The PDK used here is ASAP7 with modified .lib files: the timing, capacitance and power values were changed, while the .lef, .gds and wire RC files are unchanged. All results below are for the modified .lib, and differ from what the original PDK gives.

--- config.mk ---
export PLATFORM = asap7
export DESIGN_NAME = wall_scheduler
export DESIGN_NICKNAME = d
export VERILOG_FILES = /design/src/rtl/game_pkg.sv /design/src/rtl/wall_pick.sv /design/src/rtl/wall_scheduler.sv
export SDC_FILE = /design/constraint.sdc
export NUM_CORES = 1
export LEC_CHECK = 0
export BC_NLDM_LIB_FILES = /design/modified/asap7sc7p5t_AO_RVT_FF_nldm_211120.lib /design/modified/asap7sc7p5t_INVBUF_RVT_FF_nldm_220122.lib /design/modified/asap7sc7p5t_OA_RVT_FF_nldm_211120.lib /design/modified/asap7sc7p5t_SIMPLE_RVT_FF_nldm_211120.lib /design/modified/asap7sc7p5t_SEQ_RVT_FF_nldm_220123.lib
export BUFFER_PORTS_ARGS = -buffer_cell BUFx4_ASAP7_75t_R
export CAP_MARGIN = 20
export CORE_MARGIN = 1.5
export CORE_UTILIZATION = 50
export CORNER = BC
export CTS_BUF_LIST = BUFx16f_ASAP7_75t_R
export DETAILED_ROUTE_END_ITERATION = 8
export PLACE_DENSITY = 0.72
export SETUP_SLACK_MARGIN = 2.0
export SLEW_MARGIN = 0
export SYNTH_ARGS = -nofsm -noshare
export SYNTH_HDL_FRONTEND = slang
export SYNTH_SLANG_ARGS = --single-unit
--- constraint.sdc ---
# times in ps, capacitances in fF
create_clock -name clk -period 470 [get_ports clk]
set_clock_uncertainty 10 [all_clocks]
set_input_delay 70.5 -clock clk [delete_from_list [all_inputs] [get_ports clk]]
set_output_delay 70.5 -clock clk [all_outputs]
set_load 5 [all_outputs]
--- src/rtl/game_pkg.sv ---
// Shared definitions for the wall game scheduler.
//   NUM_WALLS_DEF    : default number of wall lanes
//   SPAWN_FRAMES_DEF : default frame ticks between spawn attempts
//   state_e          : scheduler FSM state encoding
package game_pkg;

    localparam int unsigned NUM_WALLS_DEF    = 4;
    localparam int unsigned SPAWN_FRAMES_DEF = 90;

    typedef enum logic [2:0] {
        StIdle,
        StWait,
        StErase,
        StStep,
        StDraw,
        StOver
    } state_e;

endpackage

--- src/rtl/wall_pick.sv ---
// Finds the lowest set bit of mask at or above index from.
//   mask  : candidate wall bits
//   from  : first index to consider (may equal NUM_WALLS, meaning none)
//   found : a candidate exists at or above from
//   idx   : index of that candidate (0 when none)
module wall_pick
    import game_pkg::*;
#(
    parameter int unsigned NUM_WALLS = NUM_WALLS_DEF,
    localparam int unsigned SelW     = $clog2(NUM_WALLS)
) (
    input  logic [NUM_WALLS-1:0] mask,
    input  logic [SelW:0]        from,
    output logic                 found,
    output logic [SelW-1:0]      idx
);

    always_comb begin
        found = 1'b0;
        idx   = '0;
        for (int unsigned i = 0; i < NUM_WALLS; i++) begin
            if (!found && mask[i] && (i >= 32'(from))) begin
                found = 1'b1;
                idx   = SelW'(i);
            end
        end
    end

endmodule

--- src/rtl/wall_scheduler.sv ---
// Frame scheduler for a wall-dodging game: per frame tick it erases every live
// wall, advances them, optionally spawns one, then redraws them, sharing one
// draw engine through a req/done handshake.
//   clk, resetn              : clock, async active-low reset
//   go                       : start (IDLE) / restart (OVER) pulse
//   frame_tick               : frame strobe, accepted only in WAIT
//   touched, off_screen      : per-wall collision / reached-edge flags
//   draw_done                : draw engine finished current job
//   draw_req/erase/sel       : job request, type and wall index
//   wall_start, wall_step    : one-cycle spawn / advance pulses
//   wall_active, score       : live walls, saturating cleared count
//   game_over, frame_overrun : collision seen, tick dropped pulse
module wall_scheduler
    import game_pkg::*;
#(
    parameter int unsigned NUM_WALLS    = NUM_WALLS_DEF,
    parameter int unsigned SPAWN_FRAMES = SPAWN_FRAMES_DEF,
    localparam int unsigned SelW        = $clog2(NUM_WALLS)
) (
    input  logic                 clk,
    input  logic                 resetn,
    input  logic                 go,
    input  logic                 frame_tick,
    input  logic [NUM_WALLS-1:0] touched,
    input  logic [NUM_WALLS-1:0] off_screen,
    input  logic                 draw_done,
    output logic                 draw_req,
    output logic                 draw_erase,
    output logic [SelW-1:0]      draw_sel,
    output logic [NUM_WALLS-1:0] wall_start,
    output logic [NUM_WALLS-1:0] wall_step,
    output logic [NUM_WALLS-1:0] wall_active,
    output logic [7:0]           score,
    output logic                 game_over,
    output logic                 frame_overrun
);

    state_e               state_q;
    logic                 req_q, erase_q, over_q, overrun_q, hit_q;
    logic [SelW-1:0]      sel_q;
    logic [SelW:0]        from_q;  // next index the job walker may pick
    logic [NUM_WALLS-1:0] start_q, step_q, active_q;
    logic [7:0]           score_q, cnt_q;

    logic                 job_found, free_found;
    logic [SelW-1:0]      job_idx, free_idx;
    logic [NUM_WALLS-1:0] clears, spawn_vec;
    logic [3:0]           clear_cnt;
    logic [8:0]           score_sum;
    logic                 spawn_due, in_play, hit_now;

    wall_pick #(.NUM_WALLS(NUM_WALLS)) u_job_pick (
        .mask  (active_q),
        .from  (from_q),
        .found (job_found),
        .idx   (job_idx)
    );

    // Spawner looks at walls inactive at STEP entry, so a wall cleared in
    // this STEP is never the one respawned.
    wall_pick #(.NUM_WALLS(NUM_WALLS)) u_spawn_pick (
        .mask  (~active_q),
        .from  ('0),
        .found (free_found),
        .idx   (free_idx)
    );

    always_comb begin
        clears    = active_q & off_screen;
        clear_cnt = '0;
        for (int unsigned i = 0; i < NUM_WALLS; i++) begin
            clear_cnt = clear_cnt + 4'(clears[i]);
        end
        score_sum = {1'b0, score_q} + {5'b0, clear_cnt};
        spawn_due = (cnt_q >= 8'(SPAWN_FRAMES));
        spawn_vec = '0;
        if (spawn_due && free_found) begin
            spawn_vec[free_idx] = 1'b1;
        end
        in_play = (state_q == StWait) || (state_q == StErase) ||
                  (state_q == StStep) || (state_q == StDraw);
        hit_now = in_play && (|(touched & active_q));
    end

    always_ff @(posedge clk or negedge resetn) begin
        if (!resetn) begin
            state_q   <= StIdle;
            req_q     <= 1'b0;
            erase_q   <= 1'b0;
            sel_q     <= '0;
            from_q    <= '0;
            start_q   <= '0;
            step_q    <= '0;
            active_q  <= '0;
            score_q   <= '0;
            cnt_q     <= '0;
            over_q    <= 1'b0;
            overrun_q <= 1'b0;
            hit_q     <= 1'b0;
        end else begin
            start_q   <= '0;
            step_q    <= '0;
            overrun_q <= frame_tick &&
                         ((state_q == StErase) || (state_q == StStep) || (state_q == StDraw));
            if (hit_now) begin
                hit_q <= 1'b1;
            end
            unique case (state_q)
                StIdle: begin
                    if (go) begin
                        state_q <= StWait;
                    end
                end
                StWait: begin
                    if (frame_tick) begin
                        cnt_q   <= cnt_q + 8'd1;
                        from_q  <= '0;
                        state_q <= StErase;
                    end
                end
                StErase, StDraw: begin
                    if (req_q) begin
                        // Drop req for one cycle before the next job.
                        if (draw_done) begin
                            req_q  <= 1'b0;
                            from_q <= {1'b0, sel_q} + (SelW + 1)'(1);
                        end
                    end else if (job_found) begin
                        req_q   <= 1'b1;
                        sel_q   <= job_idx;
                        erase_q <= (state_q == StErase);
                    end else begin
                        from_q <= '0;
                        if (state_q == StErase) begin
                            state_q <= StStep;
                        end else if (hit_q || hit_now) begin
                            state_q <= StOver;
                            over_q  <= 1'b1;
                        end else begin
                            state_q <= StWait;
                        end
                    end
                end
                StStep: begin
                    step_q   <= active_q;
                    start_q  <= spawn_vec;
                    active_q <= (active_q & ~clears) | spawn_vec;
                    score_q  <= score_sum[8] ? 8'hFF : score_sum[7:0];
                    if (spawn_due) begin
                        cnt_q <= '0;
                    end
                    state_q <= StDraw;
                end
                StOver: begin
                    if (go) begin
                        active_q <= '0;
                        score_q  <= '0;
                        cnt_q    <= '0;
                        hit_q    <= 1'b0;
                        over_q   <= 1'b0;
                        state_q  <= StIdle;
                    end
                end
                default: state_q <= StIdle;
            endcase
        end
    end

    assign draw_req      = req_q;
    assign draw_erase    = erase_q;
    assign draw_sel      = sel_q;
    assign wall_start    = start_q;
    assign wall_step     = step_q;
    assign wall_active   = active_q;
    assign score         = score_q;
    assign game_over     = over_q;
    assign frame_overrun = overrun_q;

endmodule
--- asap7_excerpts/config.mk ---
# From asap7/config.mk (excerpt)
# The design's config.mk overrides what is set with ?=.
export DONT_USE_CELLS          = *x1p*_ASAP7* *xp*_ASAP7*
export DONT_USE_CELLS          += SDF* ICG*
export MIN_ROUTING_LAYER       ?= M2
export MIN_CLK_ROUTING_LAYER   ?= M4
export MAX_ROUTING_LAYER       ?= M7
--- asap7_excerpts/tech.lef ---
# From asap7/lef/asap7_tech_1x_201209.lef (excerpt)
LAYER M1
  TYPE ROUTING ;
  DIRECTION VERTICAL ;
  PITCH 0.036 ;
  WIDTH 0.018 ;
END M1
LAYER M2
  TYPE ROUTING ;
  DIRECTION HORIZONTAL ;
  WIDTH 0.018 ;
  PITCH 0.045 0.036 ;
END M2
LAYER M3
  TYPE ROUTING ;
  DIRECTION VERTICAL ;
  PITCH 0.036 ;
  WIDTH 0.018 ;
END M3
LAYER M4
  TYPE ROUTING ;
  DIRECTION HORIZONTAL ;
  PITCH 0.048 ;
  WIDTH 0.024 ;
END M4
LAYER M5
  TYPE ROUTING ;
  DIRECTION VERTICAL ;
  PITCH 0.048 ;
  WIDTH 0.024 ;
END M5
LAYER M6
  TYPE ROUTING ;
  DIRECTION HORIZONTAL ;
  PITCH 0.064 ;
  WIDTH 0.032 ;
END M6
LAYER M7
  TYPE ROUTING ;
  DIRECTION VERTICAL ;
  PITCH 0.064 ;
  WIDTH 0.032 ;
  TYPE ROUTING ;
  DIRECTION VERTICAL ;
END M7
# From asap7/lef/asap7sc7p5t_28_R_1x_220121a.lef (excerpt)
SITE asap7sc7p5t
  CLASS CORE ;
  SIZE 0.054 BY 0.270 ;
END asap7sc7p5t
--- asap7_excerpts/setRC.tcl ---
# From asap7/setRC.tcl (excerpt)
# Resistance in kohm and capacitance in fF, per um of wire. Final timing uses extracted values instead.
set_layer_rc -layer M2 -resistance 4.62311E-02 -capacitance 1.84542E-01
set_layer_rc -layer M3 -resistance 3.63251E-02 -capacitance 1.53955E-01
set_layer_rc -layer M4 -resistance 2.03083E-02 -capacitance 1.89434E-01
set_layer_rc -layer M5 -resistance 1.93005E-02 -capacitance 1.71593E-01
set_layer_rc -layer M6 -resistance 1.18619E-02 -capacitance 1.76146E-01
set_layer_rc -layer M7 -resistance 1.25311E-02 -capacitance 1.47030E-01
set_wire_rc -signal -resistance 3.23151E-02 -capacitance 1.73323E-01
set_wire_rc -clock -resistance 5.13971E-02 -capacitance 1.44549E-01
--- asap7_excerpts/modified/cells.lib ---
/* Modified .lib (not the original ASAP7 values) */
/* An excerpt, not the whole library; the values are the modified ones that the flow read. Cells:
   for some kinds of gate, the type with the most total area after synthesis (run 1). It also covers
   part of the worst setup path after synthesis (run 1). Some of that path's arcs have their delay
   table, with only the index points near the path's slews and loads. Where several tables fit an
   arc's edges, the slowest sets its delay; tables that set no delay on this path are left out. The
   other tables are samples, cut to their first index points. Units and nominal conditions, the same
   in each file, are given once. Everything else is left out. */
/* /design/modified/asap7sc7p5t_AO_RVT_FF_nldm_211120.lib (modified) */
library (asap7sc7p5t_AO_RVT_FF_nldm_211120) {
  delay_model : table_lookup;
  capacitive_load_unit (1,ff);
  leakage_power_unit : "1pW";
  time_unit : "1ps";
  voltage_unit : "1V";
  input_threshold_pct_fall : 50;
  input_threshold_pct_rise : 50;
  nom_voltage : 0.77;
  output_threshold_pct_fall : 50;
  output_threshold_pct_rise : 50;
  slew_lower_threshold_pct_fall : 10;
  slew_lower_threshold_pct_rise : 10;
  slew_upper_threshold_pct_fall : 90;
  slew_upper_threshold_pct_rise : 90;
  lu_table_template (delay_template_7x7_x1) {
    variable_1 : input_net_transition;
    variable_2 : total_output_net_capacitance;
  }
  cell (AO33x2_ASAP7_75t_R) {
    area : 0.1458;
    pin (Y) {
      direction : output;
      function : "(A1 * A2 * A3) + (B1 * B2 * B3)";
      timing () {
        related_pin : "B1";
        timing_sense : positive_unate;
        timing_type : combinational;
        when : "(A1 * A2 * !A3 * B2 * B3)";
        cell_rise (delay_template_7x7_x1) {
          index_1 ("10, 20, 40");
          index_2 ("1.44, 2.88");
          values ( \
            "17.1749, 19.6105", \
            "19.3485, 21.7776", \
            "22.9442, 25.4156" \
          );
        }
      }
    }
    pin (A1) {
      direction : input;
      capacitance : 0.551311;
    }
    pin (A2) {
      direction : input;
      capacitance : 0.486285;
    }
    pin (A3) {
      direction : input;
      capacitance : 0.520036;
    }
    pin (B1) {
      direction : input;
      capacitance : 0.585155;
    }
    pin (B2) {
      direction : input;
      capacitance : 0.526303;
    }
    pin (B3) {
      direction : input;
      capacitance : 0.547899;
    }
  }
  cell (AOI21x1_ASAP7_75t_R) {
    area : 0.11664;
    leakage_power () {
      value : 80.7926;
    }
    pin (Y) {
      direction : output;
      function : "(!A1 * !B) + (!A2 * !B)";
    }
    pin (A1) {
      direction : input;
      capacitance : 1.25219;
    }
    pin (A2) {
      direction : input;
      capacitance : 1.10067;
    }
    pin (B) {
      direction : input;
      capacitance : 1.25404;
    }
  }
}
/* /design/modified/asap7sc7p5t_INVBUF_RVT_FF_nldm_220122.lib (modified) */
library (asap7sc7p5t_INVBUF_RVT_FF_nldm_211120) {
  lu_table_template (delay_template_7x7_x1) {
    variable_1 : input_net_transition;
    variable_2 : total_output_net_capacitance;
  }
  power_lut_template (power_template_7x7_x1) {
    variable_1 : input_transition_time;
    variable_2 : total_output_net_capacitance;
  }
  cell (BUFx2_ASAP7_75t_R) {
    area : 0.0729;
    pin (Y) {
      direction : output;
      function : "A";
      timing () {
        related_pin : "A";
        timing_sense : positive_unate;
        timing_type : combinational;
        cell_rise (delay_template_7x7_x1) {
          index_1 ("10, 20, 40");
          index_2 ("2.88, 5.76, 11.52");
          values ( \
            "13.5123, 16.8363, 23.1207", \
            "15.7142, 19.0297, 25.3132", \
            "18.779, 22.1055, 28.449" \
          );
        }
      }
    }
    pin (A) {
      direction : input;
      capacitance : 0.594353;
    }
  }
  cell (BUFx6f_ASAP7_75t_R) {
    area : 0.1458;
    leakage_power () {
      value : 333.99;
    }
    pin (Y) {
      direction : output;
      function : "A";
    }
    pin (A) {
      direction : input;
      capacitance : 1.37315;
    }
  }
  cell (INVx1_ASAP7_75t_R) {
    area : 0.04374;
    leakage_power () {
      value : 40.7702;
    }
    pin (Y) {
      direction : output;
      function : "!A";
      timing () {
        related_pin : "A";
        timing_sense : negative_unate;
        timing_type : combinational;
        cell_fall (delay_template_7x7_x1) {
          index_1 ("10, 20, 40");
          index_2 ("1.44, 2.88, 5.76, 11.52, 23.04");
          values ( \
            "4.68266, 6.70812, 10.605, 18.4409, 34.1117", \
            "5.99452, 8.47175, 12.537, 20.3169, 36.0111", \
            "7.67985, 11.0296, 16.0774, 24.1351, 39.8084" \
          );
        }
      }
      internal_power () {
        related_pin : "A";
        rise_power (power_template_7x7_x1) {
          index_1 ("5, 10, 20");
          index_2 ("0.72, 1.44");
          values ( \
            "0.193581, 0.199371", \
            "0.186386, 0.18987", \
            "0.188899, 0.190261" \
          );
        }
      }
    }
    pin (A) {
      direction : input;
      capacitance : 0.923017;
    }
  }
}
/* /design/modified/asap7sc7p5t_OA_RVT_FF_nldm_211120.lib (modified) */
library (asap7sc7p5t_OA_RVT_FF_nldm_211120) {
  lu_table_template (delay_template_7x7_x1) {
    variable_1 : input_net_transition;
    variable_2 : total_output_net_capacitance;
  }
  power_lut_template (power_template_7x7_x1) {
    variable_1 : input_transition_time;
    variable_2 : total_output_net_capacitance;
  }
  cell (OAI21x1_ASAP7_75t_R) {
    area : 0.11664;
    leakage_power () {
      value : 105.311;
    }
    pin (Y) {
      direction : output;
      function : "(!A1 * !A2) + (!B)";
      timing () {
        related_pin : "A1";
        timing_sense : negative_unate;
        timing_type : combinational;
        cell_rise (delay_template_7x7_x1) {
          index_1 ("5, 10, 20");
          index_2 ("0.72, 1.44");
          values ( \
            "4.95567, 6.20103", \
            "5.93419, 7.16001", \
            "7.56724, 9.08343" \
          );
        }
      }
      internal_power () {
        related_pin : "B";
        when : "(!A1 * A2)";
        rise_power (power_template_7x7_x1) {
          index_1 ("5, 10");
          index_2 ("0.72, 1.44, 2.88");
          values ( \
            "0.479714, 0.48899, 0.501891", \
            "0.468601, 0.474198, 0.486025" \
          );
        }
      }
    }
    pin (A1) {
      direction : input;
      capacitance : 1.77207;
    }
    pin (A2) {
      direction : input;
      capacitance : 1.54286;
    }
    pin (B) {
      direction : input;
      capacitance : 1.97181;
    }
  }
}
/* /design/modified/asap7sc7p5t_SIMPLE_RVT_FF_nldm_211120.lib (modified) */
library (asap7sc7p5t_SIMPLE_RVT_FF_nldm_250407) {
  lu_table_template (delay_template_7x7) {
    variable_1 : input_net_transition;
    variable_2 : total_output_net_capacitance;
  }
  cell (AND2x2_ASAP7_75t_R) {
    area : 0.08748;
    cell_leakage_power : 87.7339;
    leakage_power () {
      value : 87.7339;
    }
    pin (Y) {
      direction : output;
      function : "(A * B)";
    }
    pin (A) {
      direction : input;
      capacitance : 0.769117;
    }
    pin (B) {
      direction : input;
      capacitance : 0.784735;
    }
  }
  cell (AND5x1_ASAP7_75t_R) {
    area : 0.11664;
    pin (Y) {
      direction : output;
      function : "(A * B * C * D * E)";
      timing () {
        related_pin : "E";
        timing_sense : positive_unate;
        timing_type : combinational;
        cell_rise (delay_template_7x7) {
          index_1 ("40, 80");
          index_2 ("5.76, 11.52");
          values ( \
            "41.304, 55.5129", \
            "43.021, 57.3915" \
          );
        }
      }
    }
    pin (A) {
      direction : input;
      capacitance : 0.769462;
    }
    pin (B) {
      direction : input;
      capacitance : 0.708613;
    }
    pin (C) {
      direction : input;
      capacitance : 0.706691;
    }
    pin (D) {
      direction : input;
      capacitance : 0.706253;
    }
    pin (E) {
      direction : input;
      capacitance : 0.762151;
    }
  }
  cell (FAx1_ASAP7_75t_R) {
    area : 0.20412;
    cell_leakage_power : 280.68;
    leakage_power () {
      value : 280.68;
    }
    pin (CON) {
      direction : output;
      function : "(!A * !B) + (!A * !CI) + (!B * !CI)";
    }
    pin (SN) {
      direction : output;
      function : "(A * B * !CI) + (A * !B * CI) + (!A * B * CI) + (!A * !B * !CI)";
      timing () {
        related_pin : "CON";
        timing_sense : negative_unate;
        timing_type : combinational_rise;
        when : "(!A * !B * CI)";
        cell_rise (delay_template_7x7) {
          index_1 ("20, 40, 80");
          index_2 ("0.72, 1.44");
          values ( \
            "11.6678, 14.6965", \
            "15.1529, 19.159", \
            "19.8676, 25.148" \
          );
        }
      }
    }
    pin (A) {
      direction : input;
      capacitance : 2.28847;
    }
    pin (B) {
      direction : input;
      capacitance : 2.51102;
    }
    pin (CI) {
      direction : input;
      capacitance : 1.84944;
    }
  }
  cell (NAND2x1_ASAP7_75t_R) {
    area : 0.08748;
    cell_leakage_power : 108.074;
    leakage_power () {
      value : 108.074;
    }
    pin (Y) {
      direction : output;
      function : "(!A) + (!B)";
      timing () {
        related_pin : "A";
        timing_sense : negative_unate;
        timing_type : combinational;
        cell_rise (delay_template_7x7) {
          index_1 ("20, 40");
          index_2 ("0.72, 1.44, 2.88");
          values ( \
            "8.60601, 10.2836, 13.1348", \
            "11.5447, 13.7008, 17.4158" \
          );
        }
      }
    }
    pin (A) {
      direction : input;
      capacitance : 1.45662;
    }
    pin (B) {
      direction : input;
      capacitance : 1.45874;
    }
  }
  cell (NOR2x1_ASAP7_75t_R) {
    area : 0.08748;
    cell_leakage_power : 55.0475;
    leakage_power () {
      value : 55.0475;
    }
    pin (Y) {
      direction : output;
      function : "(!A * !B)";
      timing () {
        related_pin : "A";
        timing_sense : negative_unate;
        timing_type : combinational;
        cell_rise (delay_template_7x7) {
          index_1 ("5, 10, 20");
          index_2 ("0.72, 1.44, 2.88");
          values ( \
            "4.39324, 5.61638, 8.0087", \
            "5.18236, 6.44454, 8.84883", \
            "6.199, 7.70387, 10.3754" \
          );
        }
      }
    }
    pin (A) {
      direction : input;
      capacitance : 1.05676;
    }
    pin (B) {
      direction : input;
      capacitance : 1.07106;
    }
  }
  cell (OR3x1_ASAP7_75t_R) {
    area : 0.08748;
    cell_leakage_power : 96.8329;
    leakage_power () {
      value : 96.8329;
    }
    pin (Y) {
      direction : output;
      function : "(A) + (B) + (C)";
      timing () {
        related_pin : "A";
        timing_sense : positive_unate;
        timing_type : combinational;
        cell_rise (delay_template_7x7) {
          index_1 ("5, 10");
          index_2 ("0.72, 1.44");
          values ( \
            "8.4877, 10.2562", \
            "9.68337, 11.4541" \
          );
        }
      }
    }
    pin (A) {
      direction : input;
      capacitance : 0.810582;
    }
    pin (B) {
      direction : input;
      capacitance : 0.760352;
    }
    pin (C) {
      direction : input;
      capacitance : 0.801372;
    }
  }
  cell (TIEHIx1_ASAP7_75t_R) {
    area : 0.04374;
    cell_leakage_power : 1.36646;
    leakage_power () {
      value : 1.36646;
    }
    pin (H) {
      direction : output;
      function : "1";
    }
  }
  cell (XOR2x1_ASAP7_75t_R) {
    area : 0.17496;
    cell_leakage_power : 171.093;
    leakage_power () {
      value : 171.093;
    }
    pin (Y) {
      direction : output;
      function : "(A * !B) + (!A * B)";
      timing () {
        related_pin : "A";
        timing_sense : non_unate;
        timing_type : combinational;
        cell_rise (delay_template_7x7) {
          index_1 ("5, 10, 20");
          index_2 ("0.72, 1.44");
          values ( \
            "6.07917, 7.55462", \
            "6.92593, 8.40811", \
            "8.2349, 9.94802" \
          );
        }
      }
    }
    pin (A) {
      direction : input;
      capacitance : 1.8875;
    }
    pin (B) {
      direction : input;
      capacitance : 1.88358;
    }
  }
}
/* /design/modified/asap7sc7p5t_SEQ_RVT_FF_nldm_220123.lib (modified) */
library (asap7sc7p5t_SEQ_RVT_FF_nldm_220123) {
  lu_table_template (delay_template_7x7) {
    variable_1 : input_net_transition;
    variable_2 : total_output_net_capacitance;
  }
  power_lut_template (passive_power_template_7x1) {
    variable_1 : input_transition_time;
  }
  cell (DFFASRHQNx1_ASAP7_75t_R) {
    area : 0.37908;
    leakage_power () {
      value : 356.555;
    }
    pin (QN) {
      direction : output;
      function : "IQN";
      timing () {
        related_pin : "CLK";
        timing_sense : non_unate;
        timing_type : rising_edge;
        cell_rise (delay_template_7x7) {
          index_1 ("5, 10, 20");
          index_2 ("0.72, 1.44, 2.88");
          values ( \
            "35.0967, 38.452, 43.9901", \
            "36.5361, 39.9009, 45.4417", \
            "39.1085, 42.4737, 48.014" \
          );
        }
      }
    }
    pin (CLK) {
      direction : input;
      capacitance : 0.649066;
      internal_power () {
        when : "(!D * !RESETN * !SETN * !QN)";
        rise_power (passive_power_template_7x1) {
          index_1 ("5, 10");
          values ( \
            "0.337845, 0.332957" \
          );
        }
      }
    }
    pin (D) {
      direction : input;
      capacitance : 0.804223;
    }
    pin (RESETN) {
      direction : input;
      capacitance : 1.03575;
    }
    pin (SETN) {
      direction : input;
      capacitance : 1.50215;
    }
    ff (IQN,IQNN) {
      clear : "!SETN";
      clocked_on : "CLK";
      next_state : "!D";
      preset : "!RESETN";
    }
  }
}
# results with the modified .lib
# The excerpt's cells in the synthesized netlist (run 1)
# synth_cells_by_type
lib_cell,count,total_area_um2
DFFASRHQNx1,41,15.542
OAI21x1,19,2.216
INVx1,34,1.487
NAND2x1,17,1.487
AOI21x1,10,1.166
AND2x2,11,0.962
BUFx6f,5,0.729
OR3x1,8,0.700
FAx1,3,0.612
NOR2x1,7,0.612
BUFx2,7,0.510
XOR2x1,1,0.175
AO33x2,1,0.146
AND5x1,1,0.117
TIEHIx1,1,0.044
other types (31),87,10.381
all cells,253,36.887

# Cell delays on the worst setup path before layout (run 1)
# Ideal clock, no wire load.
# synth_launch
path_kind,register -> register
launch_clock_arrival_ps,0.0
# synth_arcs
lib_cell,arc,edge_in_out,input_slew_ps,load_fF,cell_delay_ps,out_arrival_ps
DFFASRHQNx1,CLK to QN,rise to rise,0.0,0.59,33.1,33.1
BUFx2,A to Y,rise to rise,11.9,4.54,15.8,48.9
INVx1,A to Y,rise to fall,13.4,10.26,17.4,66.3
NAND2x1,A to Y,fall to rise,30.4,2.51,14.5,80.8
FAx1,B to CON,rise to fall,17.3,2.32,20.4,101.2
FAx1,CON to SN,fall to rise,31.5,0.92,14.7,115.9
INVx1,A to Y,rise to fall,29.6,2.51,9.0,124.8
FAx1,B to CON,fall to rise,11.1,2.13,22.0,146.8
INVx1,A to Y,rise to fall,36.1,1.85,8.3,155.0
FAx1,CI to CON,fall to rise,10.2,3.17,25.5,180.5
AND5x1,E to Y,rise to rise,48.6,2.32,33.2,213.7
AO33x2,B1 to Y,rise to rise,19.5,1.10,18.7,232.4
AOI21x1,A2 to Y,rise to fall,8.0,0.80,5.1,237.5
# synth_path_end
arrival_time_ps,237.5
required_time_ps,454.0
setup_slack_ps,216.5

# results with the modified .lib
==> metrics.md, run 1 <==
| Metric | Value |
|---|---|
| Worst slew pin tran | 119 ps |
| Setup Buffers After CTS | 0 |
| Crit path max-delay family | adder cells |
| Worst Hold Class | reg -> reg |
| Residual DRC count | 0 |
| CTS tree | built |
| Max-slew violations | 0 |
| Biggest area consumer among synthesized cells | DFFASRHQNx1 |
| WL final | 681 um |
| Mapped Area | 36.9 um^2 |
| Reg2Reg Depth | 10 |
| Starting Density | 0.517 |
| Cells after Synth | 253 |
| Area of the die | 134 um^2 |
| Post-synth cell types | 46 |
| LEAKAGE | 30.5 nW |
| DR vias/cell | 6.63 |
| Synth warn | 1 |
| CTS buffer count | 5 |
| Setup crit end kind | flip-flop |
| RePlAce Congestion | 0.538 |
| Nature of the critical path startpoint | flip-flop |
| Most frequent cells in the layout | DFFASRHQNx1, TIEHIx1, BUFx4 |
| Port Buf Inserts | 38 |
| Hold Path Cell Cnt | 1 |
| Average wire per standard cell | 1.76 um |
| Io pins | 39 |
| Avg Inst Size Synth | 0.146 um^2 |
| Vias in the first global route | 2,346 |
| Synth area leaders | DFFASRHQNx1, OAI21x1, OA21x2, INVx1, NAND2x1 |
| Clk slew on worst S/H paths | 8 ps |
| DR pass1 iterations | 3 |
| Clock H-tree levels | 2 |
| Final hold violation count | 0 |
| Worst hold slack | 29.1 ps |
| Sink Count | 41 |
| Status | finished clean |
| Top achievable clock speed | 3790 MHz |
| Non-Filler Instances | 387 |
| DIE HEIGHT | 11.6 um |
| Flops & latches, synth | 41 |
| Pwr/cell area | 17,000 nW/um^2 |
| Dominant synthesized flop cell | DFFASRHQNx1 |
| Kind of critical path | reg -> reg |
| Cell Count Post-Placement | 379 |
| Share of cells above drive strength 1 | 0.317 |
| Row cnt | 31 |
| Maxcap violations | 0 |
| WP depth | 10 |
| Layout area overhead | 20.7% |
| Hpwl dp | 519 um |
| Worst-Skew Late Latency | 26 ps |
| Rel. slew slack | 0.628 |
| Setup repair after global routing missed its margin | no |
| Post-cts gate resize count | 0 |
| Final Setup Violations | 0 |
| Tcrit/Tclk final | 0.562 |
| Longest individual stage delay on the worst path | 51 ps |
| Cts hold-fix bufs | 0 |
| Setup TNS | 0 ps |
| Total gr overflow | 0 |
| Maximum clock path buffer count | 2 |
| Post-layout min period | 264 ps |
| CP max FO | 6 |
| Vias | 2,566 |
| Initial DRC count | 80 |
| Critical Path AT | 274 ps |
| Largest net degree at the start of global routing | 42 |
| Total track usage | 0.0653 |
| Final ANT Viol Nets | 0 |
| Number of antenna diodes | 0 |
| First-pass GRT wire length | 1150 um |
| Crit-path cells | INVx1 > NAND2x1 > FAx1 > INVx1 > FAx1 > INVx1 > FAx1 > AND5x1 > AO33x2 > AOI21x1 |
| Sequential element share of the synthesized area | 0.421 |
| Core area | 71.4 um^2 |
| Peak supply drop | 4110 uV |
| WP buf/inv | 3 |
| NumNets Final | 340 |
| Critical Path RT | 480 ps |
| Root Buffer | BUFx16f |
| Slowest cell on the critical path | DFFASRHQNx1 |
| Fin util | 0.623 |
| Top cell type's share of synthesized area | 0.421 |
| Asr flop ratio synth | 1.00 |
| Die Width | 11.6 um |
[synthesized netlist by cell type (all sizes together) (3+ instances only)]
cell type / instances
DFFASRHQN: 41
INV: 37
OAI21: 19
NAND2: 18
OA21: 15
BUF: 14
AND2: 13
OR3: 11
AND3: 10
AOI21: 10
AO21: 9
NOR2: 7
OR2: 5
AO32: 4
OA211: 4
OR4: 4
AND4: 3
FA: 3
OA31: 3
OR5: 3
[cell type report]
cell class | instances | area [um^2]
Inverter | 37 | 1.71
Tap cell | 62 | 1.81
Tie cell | 41 | 1.79
Fill cell | 411 | 26.9
Sequential cell | 41 | 15.5
Timing Repair Buffer | 38 | 3.88
Clock buffer | 5 | 1.60
Clock inverter | 3 | 0.204
Multi-Input combinational cell | 160 | 18.0
[cell families (layout without fill, tap and decap cells)]
group / Yosys count / after routing / share of synthesized area
xor gates and xnor gates: 2 / 2 / 0.00909
AOI/OAI and AO/OA: 79 / 79 / 0.265
other: 1 / 41 / 0.00119
DFF: 41 / 41 / 0.421
adders and majority gates: 4 / 4 / 0.0202
and+or+nand+nor: 75 / 75 / 0.193
buffers and inverters: 51 / 83 / 0.0901
[report_power, final]
part           internal (mW)  switching (mW)
combinational          0.179           0.192
sequential             0.147          0.0694
clock                  0.102          0.0664
[state kept, by name, summed over array words and instances (netlist names)]
register and count:
draw_req 1, cnt_q 8, hit_q 1, wall_start 4, frame_overrun 1, draw_sel 2
state_q 3, wall_active 4, score 8, wall_step 4, game_over 1, draw_erase 1
from_q 3
[per-layer routing]
metal | GRT usage | up-vias | wire, um
M7 | 0 | - | 0
M2 | 0.158 | 1422 | 263
M4 | 0.0213 | 25 | 70
M1 | - | 962 | -
M3 | 0.119 | 157 | 321
M5 | 0.0226 | 0 | 26
M6 | 0 | 0 | 0
[worst paths after layout]
| kind | from | endpoint | slack (ps) |
|---|---|---|---|
| max | wall_active[0]$_DFFE_PN0P_ | score[6]$_DFFE_PN0P_ | 206 |
| min | draw_erase$_DFFE_PN0P_ | draw_erase$_DFFE_PN0P_ | 29 |
| max in group asynchronous | resetn | draw_sel[0]$_DFFE_PN0P_ | 380 |
| max reg2reg | wall_active[0]$_DFFE_PN0P_ | score[6]$_DFFE_PN0P_ | 206 |
| min reg2reg | draw_erase$_DFFE_PN0P_ | draw_erase$_DFFE_PN0P_ | 29 |
| min in group asynchronous | resetn | cnt_q[4]$_DFFE_PN0P_ | 41 |
[per-stage QoR]
step | setup slack [ps] | cell area (um^2) | total power [mW]
2_1_floorplan | 217 | 38.6 | 0.555
3_3_place_gp | 199 | 42.7 | 0.588
3_5_place_dp | 196 | 42.7 | 0.589
4_1_cts | 207 | 44.5 | 0.758
5_1_grt | 194 | 44.5 | 0.781
6_report | 206 | 44.5 | 0.755
(Power assumes the default switching activity.)
==> run 2: changes to the inputs <==
--- a/config.mk
+++ b/config.mk
@@ -5,6 +5,7 @@
 export SDC_FILE = /design/constraint.sdc
 export NUM_CORES = 1
 export LEC_CHECK = 0
+export ABC_AREA = 1
 export BC_NLDM_LIB_FILES = /design/modified/asap7sc7p5t_AO_RVT_FF_nldm_211120.lib /design/modified/asap7sc7p5t_INVBUF_RVT_FF_nldm_220122.lib /design/modified/asap7sc7p5t_OA_RVT_FF_nldm_211120.lib /design/modified/asap7sc7p5t_SIMPLE_RVT_FF_nldm_211120.lib /design/modified/asap7sc7p5t_SEQ_RVT_FF_nldm_220123.lib
 export BUFFER_PORTS_ARGS = -buffer_cell BUFx4_ASAP7_75t_R
 export CAP_MARGIN = 20
==> constraint.sdc (replaced) <==
# times in ps, capacitances in fF
create_clock -name clk -period 243 [get_ports clk]
set_clock_uncertainty 10 [all_clocks]
set_input_delay 36.45 -clock clk [delete_from_list [all_inputs] [get_ports clk]]
set_output_delay 36.45 -clock clk [all_outputs]
set_load 5 [all_outputs]
# results with the modified .lib
==> run 2 against run 1 <==
Effect of this change:
- sequential share of layout area shrank 5.3 points
- synthesized area rose by 18%
- first-iteration DRC count shrank 45%
- count of clock-buffer cells in the layout is the same
- register-to-register slack lost 180 ps
- maximum frequency is 21% higher
- critical path type unchanged
- global-route usage is essentially flat
- setup slack worse by 180 ps
- power rose to 2.6 times the previous value
- synthesized cell count rose by 38%
- critical endpoint unchanged
- largest cell class unchanged
- core utilization shrank 0.82 points
- critical path depth did not move
==> metrics.md, run 2 <==
| Metric | Value |
|---|---|
| Status | finished clean |
| Rel. slew slack | 0.732 |
| Non-Filler Instances | 500 |
| Avg Inst Size Synth | 0.124 um^2 |
| Number of antenna diodes | 0 |
| Flops & latches, synth | 41 |
| Sequential element share of the synthesized area | 0.357 |
| Commonest non-fill, non-tap cell in the layout | NOR2x1 |
| NumNets Final | 447 |
| Cts hold-fix bufs | 0 |
| Worst-Skew Late Latency | 27 ps |
| Area of the die | 152 um^2 |
| Hpwl dp | 595 um |
| Top cell type's share of synthesized area | 0.357 |
| Asr flop ratio synth | 1.00 |
| Core area | 85.3 um^2 |
| Initial DRC count | 44 |
| Maximum clock path buffer count | 2 |
| Most frequent cell after synthesis | NOR2x1 |
| Nature of the critical path startpoint | flip-flop |
| DIE HEIGHT | 12.3 um |
| CTS buffer count | 5 |
| Maxcap violations | 0 |
| Share of cells above drive strength 1 | 0.199 |
| Sink Count | 41 |
| Setup TNS | 0 ps |
| Tcrit/Tclk final | 0.899 |
| Critical Path AT | 222 ps |
| Setup Buffers After CTS | 0 |
| Residual DRC count | 0 |
| First-pass GRT wire length | 1300 um |
| Final hold violation count | 0 |
| CP max FO | 5 |
| Vias in the first global route | 2,788 |
| CTS tree | built |
| Average wire per standard cell | 1.50 um |
| Setup repair after global routing missed its margin | no |
| Total gr overflow | 0 |
| Biggest area consumer among synthesized cells | DFFASRHQNx1 |
| Kind of critical path | reg -> reg |
| Top achievable clock speed | 4580 MHz |
| Critical Path RT | 247 ps |
| Total track usage | 0.0655 |
| Row cnt | 34 |
| Post-synth cell types | 27 |
| Io pins | 39 |
| Cell Count Post-Placement | 492 |
| Largest net degree at the start of global routing | 42 |
| Synth warn | 1 |
| Most frequent cells in the layout | NOR2x1, INVx1, DFFASRHQNx1, TIEHIx1, BUFx4 |
| Pwr/cell area | 37,300 nW/um^2 |
| Layout area overhead | 20.5% |
| Setup crit end kind | flip-flop |
| Mapped Area | 43.5 um^2 |
| Vias | 2,853 |
| Most frequent cells after synthesis | NOR2x1, INVx1, DFFASRHQNx1, NAND2x1 |
| Peak supply drop | 8710 uV |
| Final Setup Violations | 0 |
| Final ANT Viol Nets | 0 |
| RePlAce Congestion | 0.523 |
| WL final | 752 um |
| Root Buffer | BUFx16f |
| Synth area leaders | DFFASRHQNx1, NOR2x1, INVx1, AOI21x1, NOR3x1 |
| Clock H-tree levels | 2 |
| Post-cts gate resize count | 0 |
| Starting Density | 0.510 |
| Worst Hold Class | in -> async |
| Dominant synthesized flop cell | DFFASRHQNx1 |
| Die Width | 12.3 um |
| Max-slew violations | 0 |
| Port Buf Inserts | 38 |
| Cells after Synth | 350 |
| Post-layout min period | 218 ps |
| Clk slew on worst S/H paths | 9 ps |
| LEAKAGE | 35.8 nW |
| DR vias/cell | 5.71 |
| Worst slew pin tran | 85.6 ps |
| DR pass1 iterations | 4 |
[run 2: final timing paths]
check / startpoint / endpoint / slack (ps) / depth (start not counted)
worst max-delay path: wall_active[0]$_DFFE_PN0P_ / score[6]$_DFFE_PN0P_ / 25 / 10
worst min-delay path: resetn / state_q[1]$_DFFE_PN0P_ / 11 / 1
worst max register to register: wall_active[0]$_DFFE_PN0P_ / score[6]$_DFFE_PN0P_ / 25 / 10
worst min register to register: draw_erase$_DFFE_PN0P_ / draw_erase$_DFFE_PN0P_ / 27 / 1
max in group asynchronous: resetn / wall_step[2]$_DFF_PN0_ / 190 / 1
min in group clk: frame_tick / frame_overrun$_DFF_PN0_ / 16 / 2
[run 2: critical path: stages, from the launching register on]
cell and delay [ps]:
DFFASRHQNx1 41, INVx1 11, NAND2x1 12, FAx1 28
INVx1 9, FAx1 16, INVx1 10, FAx1 22
AND4x1 30, AOI21x1 8, AOI21x1 8
[run 2: final cells by class]
class | count | area, um^2
fillers | 494 | 32.8
multi-input cells | 223 | 23.6
flip-flops and latches | 41 | 15.5
repair buffers | 41 | 4.14
inverters | 78 | 3.57
well taps | 68 | 1.98
tie cells | 41 | 1.79
clock buffers | 5 | 1.60
clock inverters | 3 | 0.248
[run 2: logic make-up after synthesis]
group / Yosys count / synth area share
buffers and inverters: 85 / 0.100
AND/OR/NAND/NOR: 157 / 0.357
other: 1 / 0.00101
XOR/XNOR: 6 / 0.0221
flip-flops: 41 / 0.357
AO/OA/AOI/OAI: 57 / 0.148
adder cells (fa/ha/maj): 3 / 0.0141
[run 2: report_power, final]
part,switching (mW),total [mW],internal (mW)
Combinational,0.689,1.18,0.487
Clock,0.138,0.337,0.199
Sequential,0.114,0.443,0.329
[run 2: metal layers]
| layer | part of all wire | vias to the layer above | GRT usage | wire, um |
|---|---|---|---|---|
| M1 | - | 1163 | - | - |
| M4 | 0.068 | 32 | 0.0171 | 51 |
| M2 | 0.39 | 1543 | 0.143 | 291 |
| M7 | 0 | - | 0 | 0 |
| M6 | 0 | 0 | 0 | 0 |
| M5 | 0.029 | 0 | 0.0195 | 22 |
| M3 | 0.51 | 115 | 0.138 | 387 |
[run 2: metrics by stage]
step	setup slack (ps)	util	hold slack, ps	cell area, um^2	total power, mW
2_1_floorplan	8.40	-	10.4	45.3	1.50
3_3_place_gp	26.3	0.593	26.7	50.6	1.62
3_5_place_dp	24.3	0.593	27.3	50.6	1.63
4_1_cts	23.4	0.615	12.7	52.4	1.97
5_1_grt	13.1	0.615	13.0	52.4	2.03
6_report	24.6	0.615	11.5	52.4	1.96
==> run 3: changes to the inputs <==
--- a/config.mk
+++ b/config.mk
@@ -14,7 +14,7 @@
 export CORNER = BC
 export CTS_BUF_LIST = BUFx16f_ASAP7_75t_R
 export DETAILED_ROUTE_END_ITERATION = 8
-export PLACE_DENSITY = 0.72
+export PLACE_DENSITY = 0.8
 export SETUP_SLACK_MARGIN = 2.0
 export SLEW_MARGIN = 0
 export SYNTH_ARGS = -nofsm -noshare
# results with the modified .lib
==> run 3 against run 2 <==
Effect of this change:
- sequential power is essentially flat
- register-to-register slack lost 5 ps
- die area is the same
- core utilization shrank 0.068 points
- clock power shrank 4%
- critical path depth is the same
- global-route usage shrank 0.26 points
- critical path type unchanged
==> metrics.md, run 3 (synthesis results as in run 2) <==
| Metric | Value |
|---|---|
| Status | finished clean |
| Commonest non-fill, non-tap cell in the layout | NOR2x1 |
| Tcrit/Tclk final | 0.920 |
| NumNets Final | 447 |
| Final ANT Viol Nets | 0 |
| Io pins | 39 |
| Largest net degree at the start of global routing | 42 |
| Top achievable clock speed | 4470 MHz |
| Hpwl dp | 608 um |
| Peak supply drop | 9050 uV |
| Initial DRC count | 76 |
| Nature of the critical path startpoint | flip-flop |
| Residual DRC count | 0 |
| Dpl ws | 21.3 ps |
| Post-layout min period | 224 ps |
| Cts hold-fix bufs | 0 |
| Final Worst Setup Slack | 19.4 ps |
| First-pass GRT wire length | 1270 um |
| Clk slew on worst S/H paths | 9 ps |
| CP max FO | 5 |
| Root Buffer | BUFx16f |
| Setup Buffers After CTS | 0 |
| Pwr/cell area | 37,200 nW/um^2 |
| Most frequent cells in the layout | NOR2x1, INVx1, DFFASRHQNx1, TIEHIx1, BUFx4 |
| Core area | 85.3 um^2 |
| Setup repair after global routing missed its margin | no |
| Setup TNS | 0 ps |
| Final hold violation count | 0 |
| Starting Density | 0.510 |
| CTS tree | built |
| Final Power | 1.95 mW |
| Maxcap violations | 0 |
| Worst hold slack | 11.0 ps |
| Area of the die | 152 um^2 |
| Worst-Skew Late Latency | 27 ps |
| Worst slew pin tran | 79.9 ps |
| Worst Hold Class | in -> async |
| Setup crit end kind | flip-flop |
| Row cnt | 34 |
| Post-cts gate resize count | 0 |
| Sink Count | 41 |
| Crit-path cells | INVx1 > NAND2x1 > FAx1 > INVx1 > FAx1 > INVx1 > FAx1 > AND4x1 > AOI21x1 > AOI21x1 |
| Vias in the first global route | 2,791 |
| Total track usage | 0.0629 |
| Slowest cell on the critical path | DFFASRHQNx1 |
| Number of antenna diodes | 0 |
| LEAKAGE | 35.8 nW |
| Average wire per standard cell | 1.51 um |
| Critical Path AT | 226 ps |
| RePlAce Congestion | 0.531 |
| DR pass1 iterations | 2 |
| Max-slew violations | 0 |
| DIE HEIGHT | 12.3 um |
| Port Buf Inserts | 38 |
| Maximum clock path buffer count | 2 |
| Vias | 2,899 |
| Kind of critical path | reg -> reg |
| Final Setup Violations | 0 |
| WL final | 753 um |
| Rel. slew slack | 0.750 |
| Longest individual stage delay on the worst path | 42 ps |
| Die Width | 12.3 um |
| Fill count | 512 |
| Critical Path RT | 245 ps |
| Share of cells above drive strength 1 | 0.197 |
| Layout area overhead | 20.4% |
| DR vias/cell | 5.80 |
| Clock H-tree levels | 2 |
| CTS buffer count | 5 |
| Total gr overflow | 0 |
[run 3: worst paths after layout]
path	from	end	slack [ps]	cells past startpoint
setup / recovery	wall_active[0]$_DFFE_PN0P_	score[6]$_DFFE_PN0P_	19	10
hold / removal	resetn	wall_step[3]$_DFF_PN0_	11	1
setup reg to reg	wall_active[0]$_DFFE_PN0P_	score[6]$_DFFE_PN0P_	19	10
hold reg to reg	draw_erase$_DFFE_PN0P_	draw_erase$_DFFE_PN0P_	27	1
max in group asynchronous	resetn	state_q[1]$_DFFE_PN0P_	191	1
min in group clk	frame_tick	frame_overrun$_DFF_PN0_	15	2
[run 3: area by class of cell]
| class | count | area [um^2] | share of cell area |
|---|---|---|---|
| multi-input cells | 223 | 23.6 | 0.450 |
| flip-flops and latches | 41 | 15.5 | 0.297 |
| repair buffers | 41 | 4.14 | 0.0790 |
| inverters | 78 | 3.57 | 0.0682 |
| well taps | 68 | 1.98 | 0.0379 |
| tie cells | 41 | 1.79 | 0.0342 |
| clock buffers | 5 | 1.60 | 0.0306 |
| clock inverters | 3 | 0.190 | 0.00362 |
[run 3: layer usage]
layer  global-route usage  up-vias  routed length, um
M2                  0.133     1613                290
M1                      -     1163                  -
M6                      0        0                  0
M5                 0.0146        0                 22
M3                  0.139       94                395
M7                      0        -                  0
M4                 0.0174       29                 44
[run 3: metrics by stage]
stage / util / std cells / instance area, um^2
2_1_floorplan: - / 390 / 45.3
3_3_place_gp: 0.593 / 492 / 50.6
3_5_place_dp: 0.593 / 492 / 50.6
4_1_cts: 0.614 / 500 / 52.4
5_1_grt: 0.614 / 500 / 52.4
6_report: 0.614 / 500 / 52.4
[run 3: worst max-delay path, delay by kind of cell, from the launching register on]
family / cells / cell delay [ps]
compound gates: 2 / 16
buf+inv: 3 / 31
simple gates: 2 / 42
flops: 1 / 42
fa+ha+maj: 3 / 68
[run 3: power breakdown]
part / total (mW) / switching [mW] / internal (mW)
clock network: 0.324 / 0.128 / 0.196
logic: 1.18 / 0.693 / 0.487
registers: 0.444 / 0.114 / 0.329
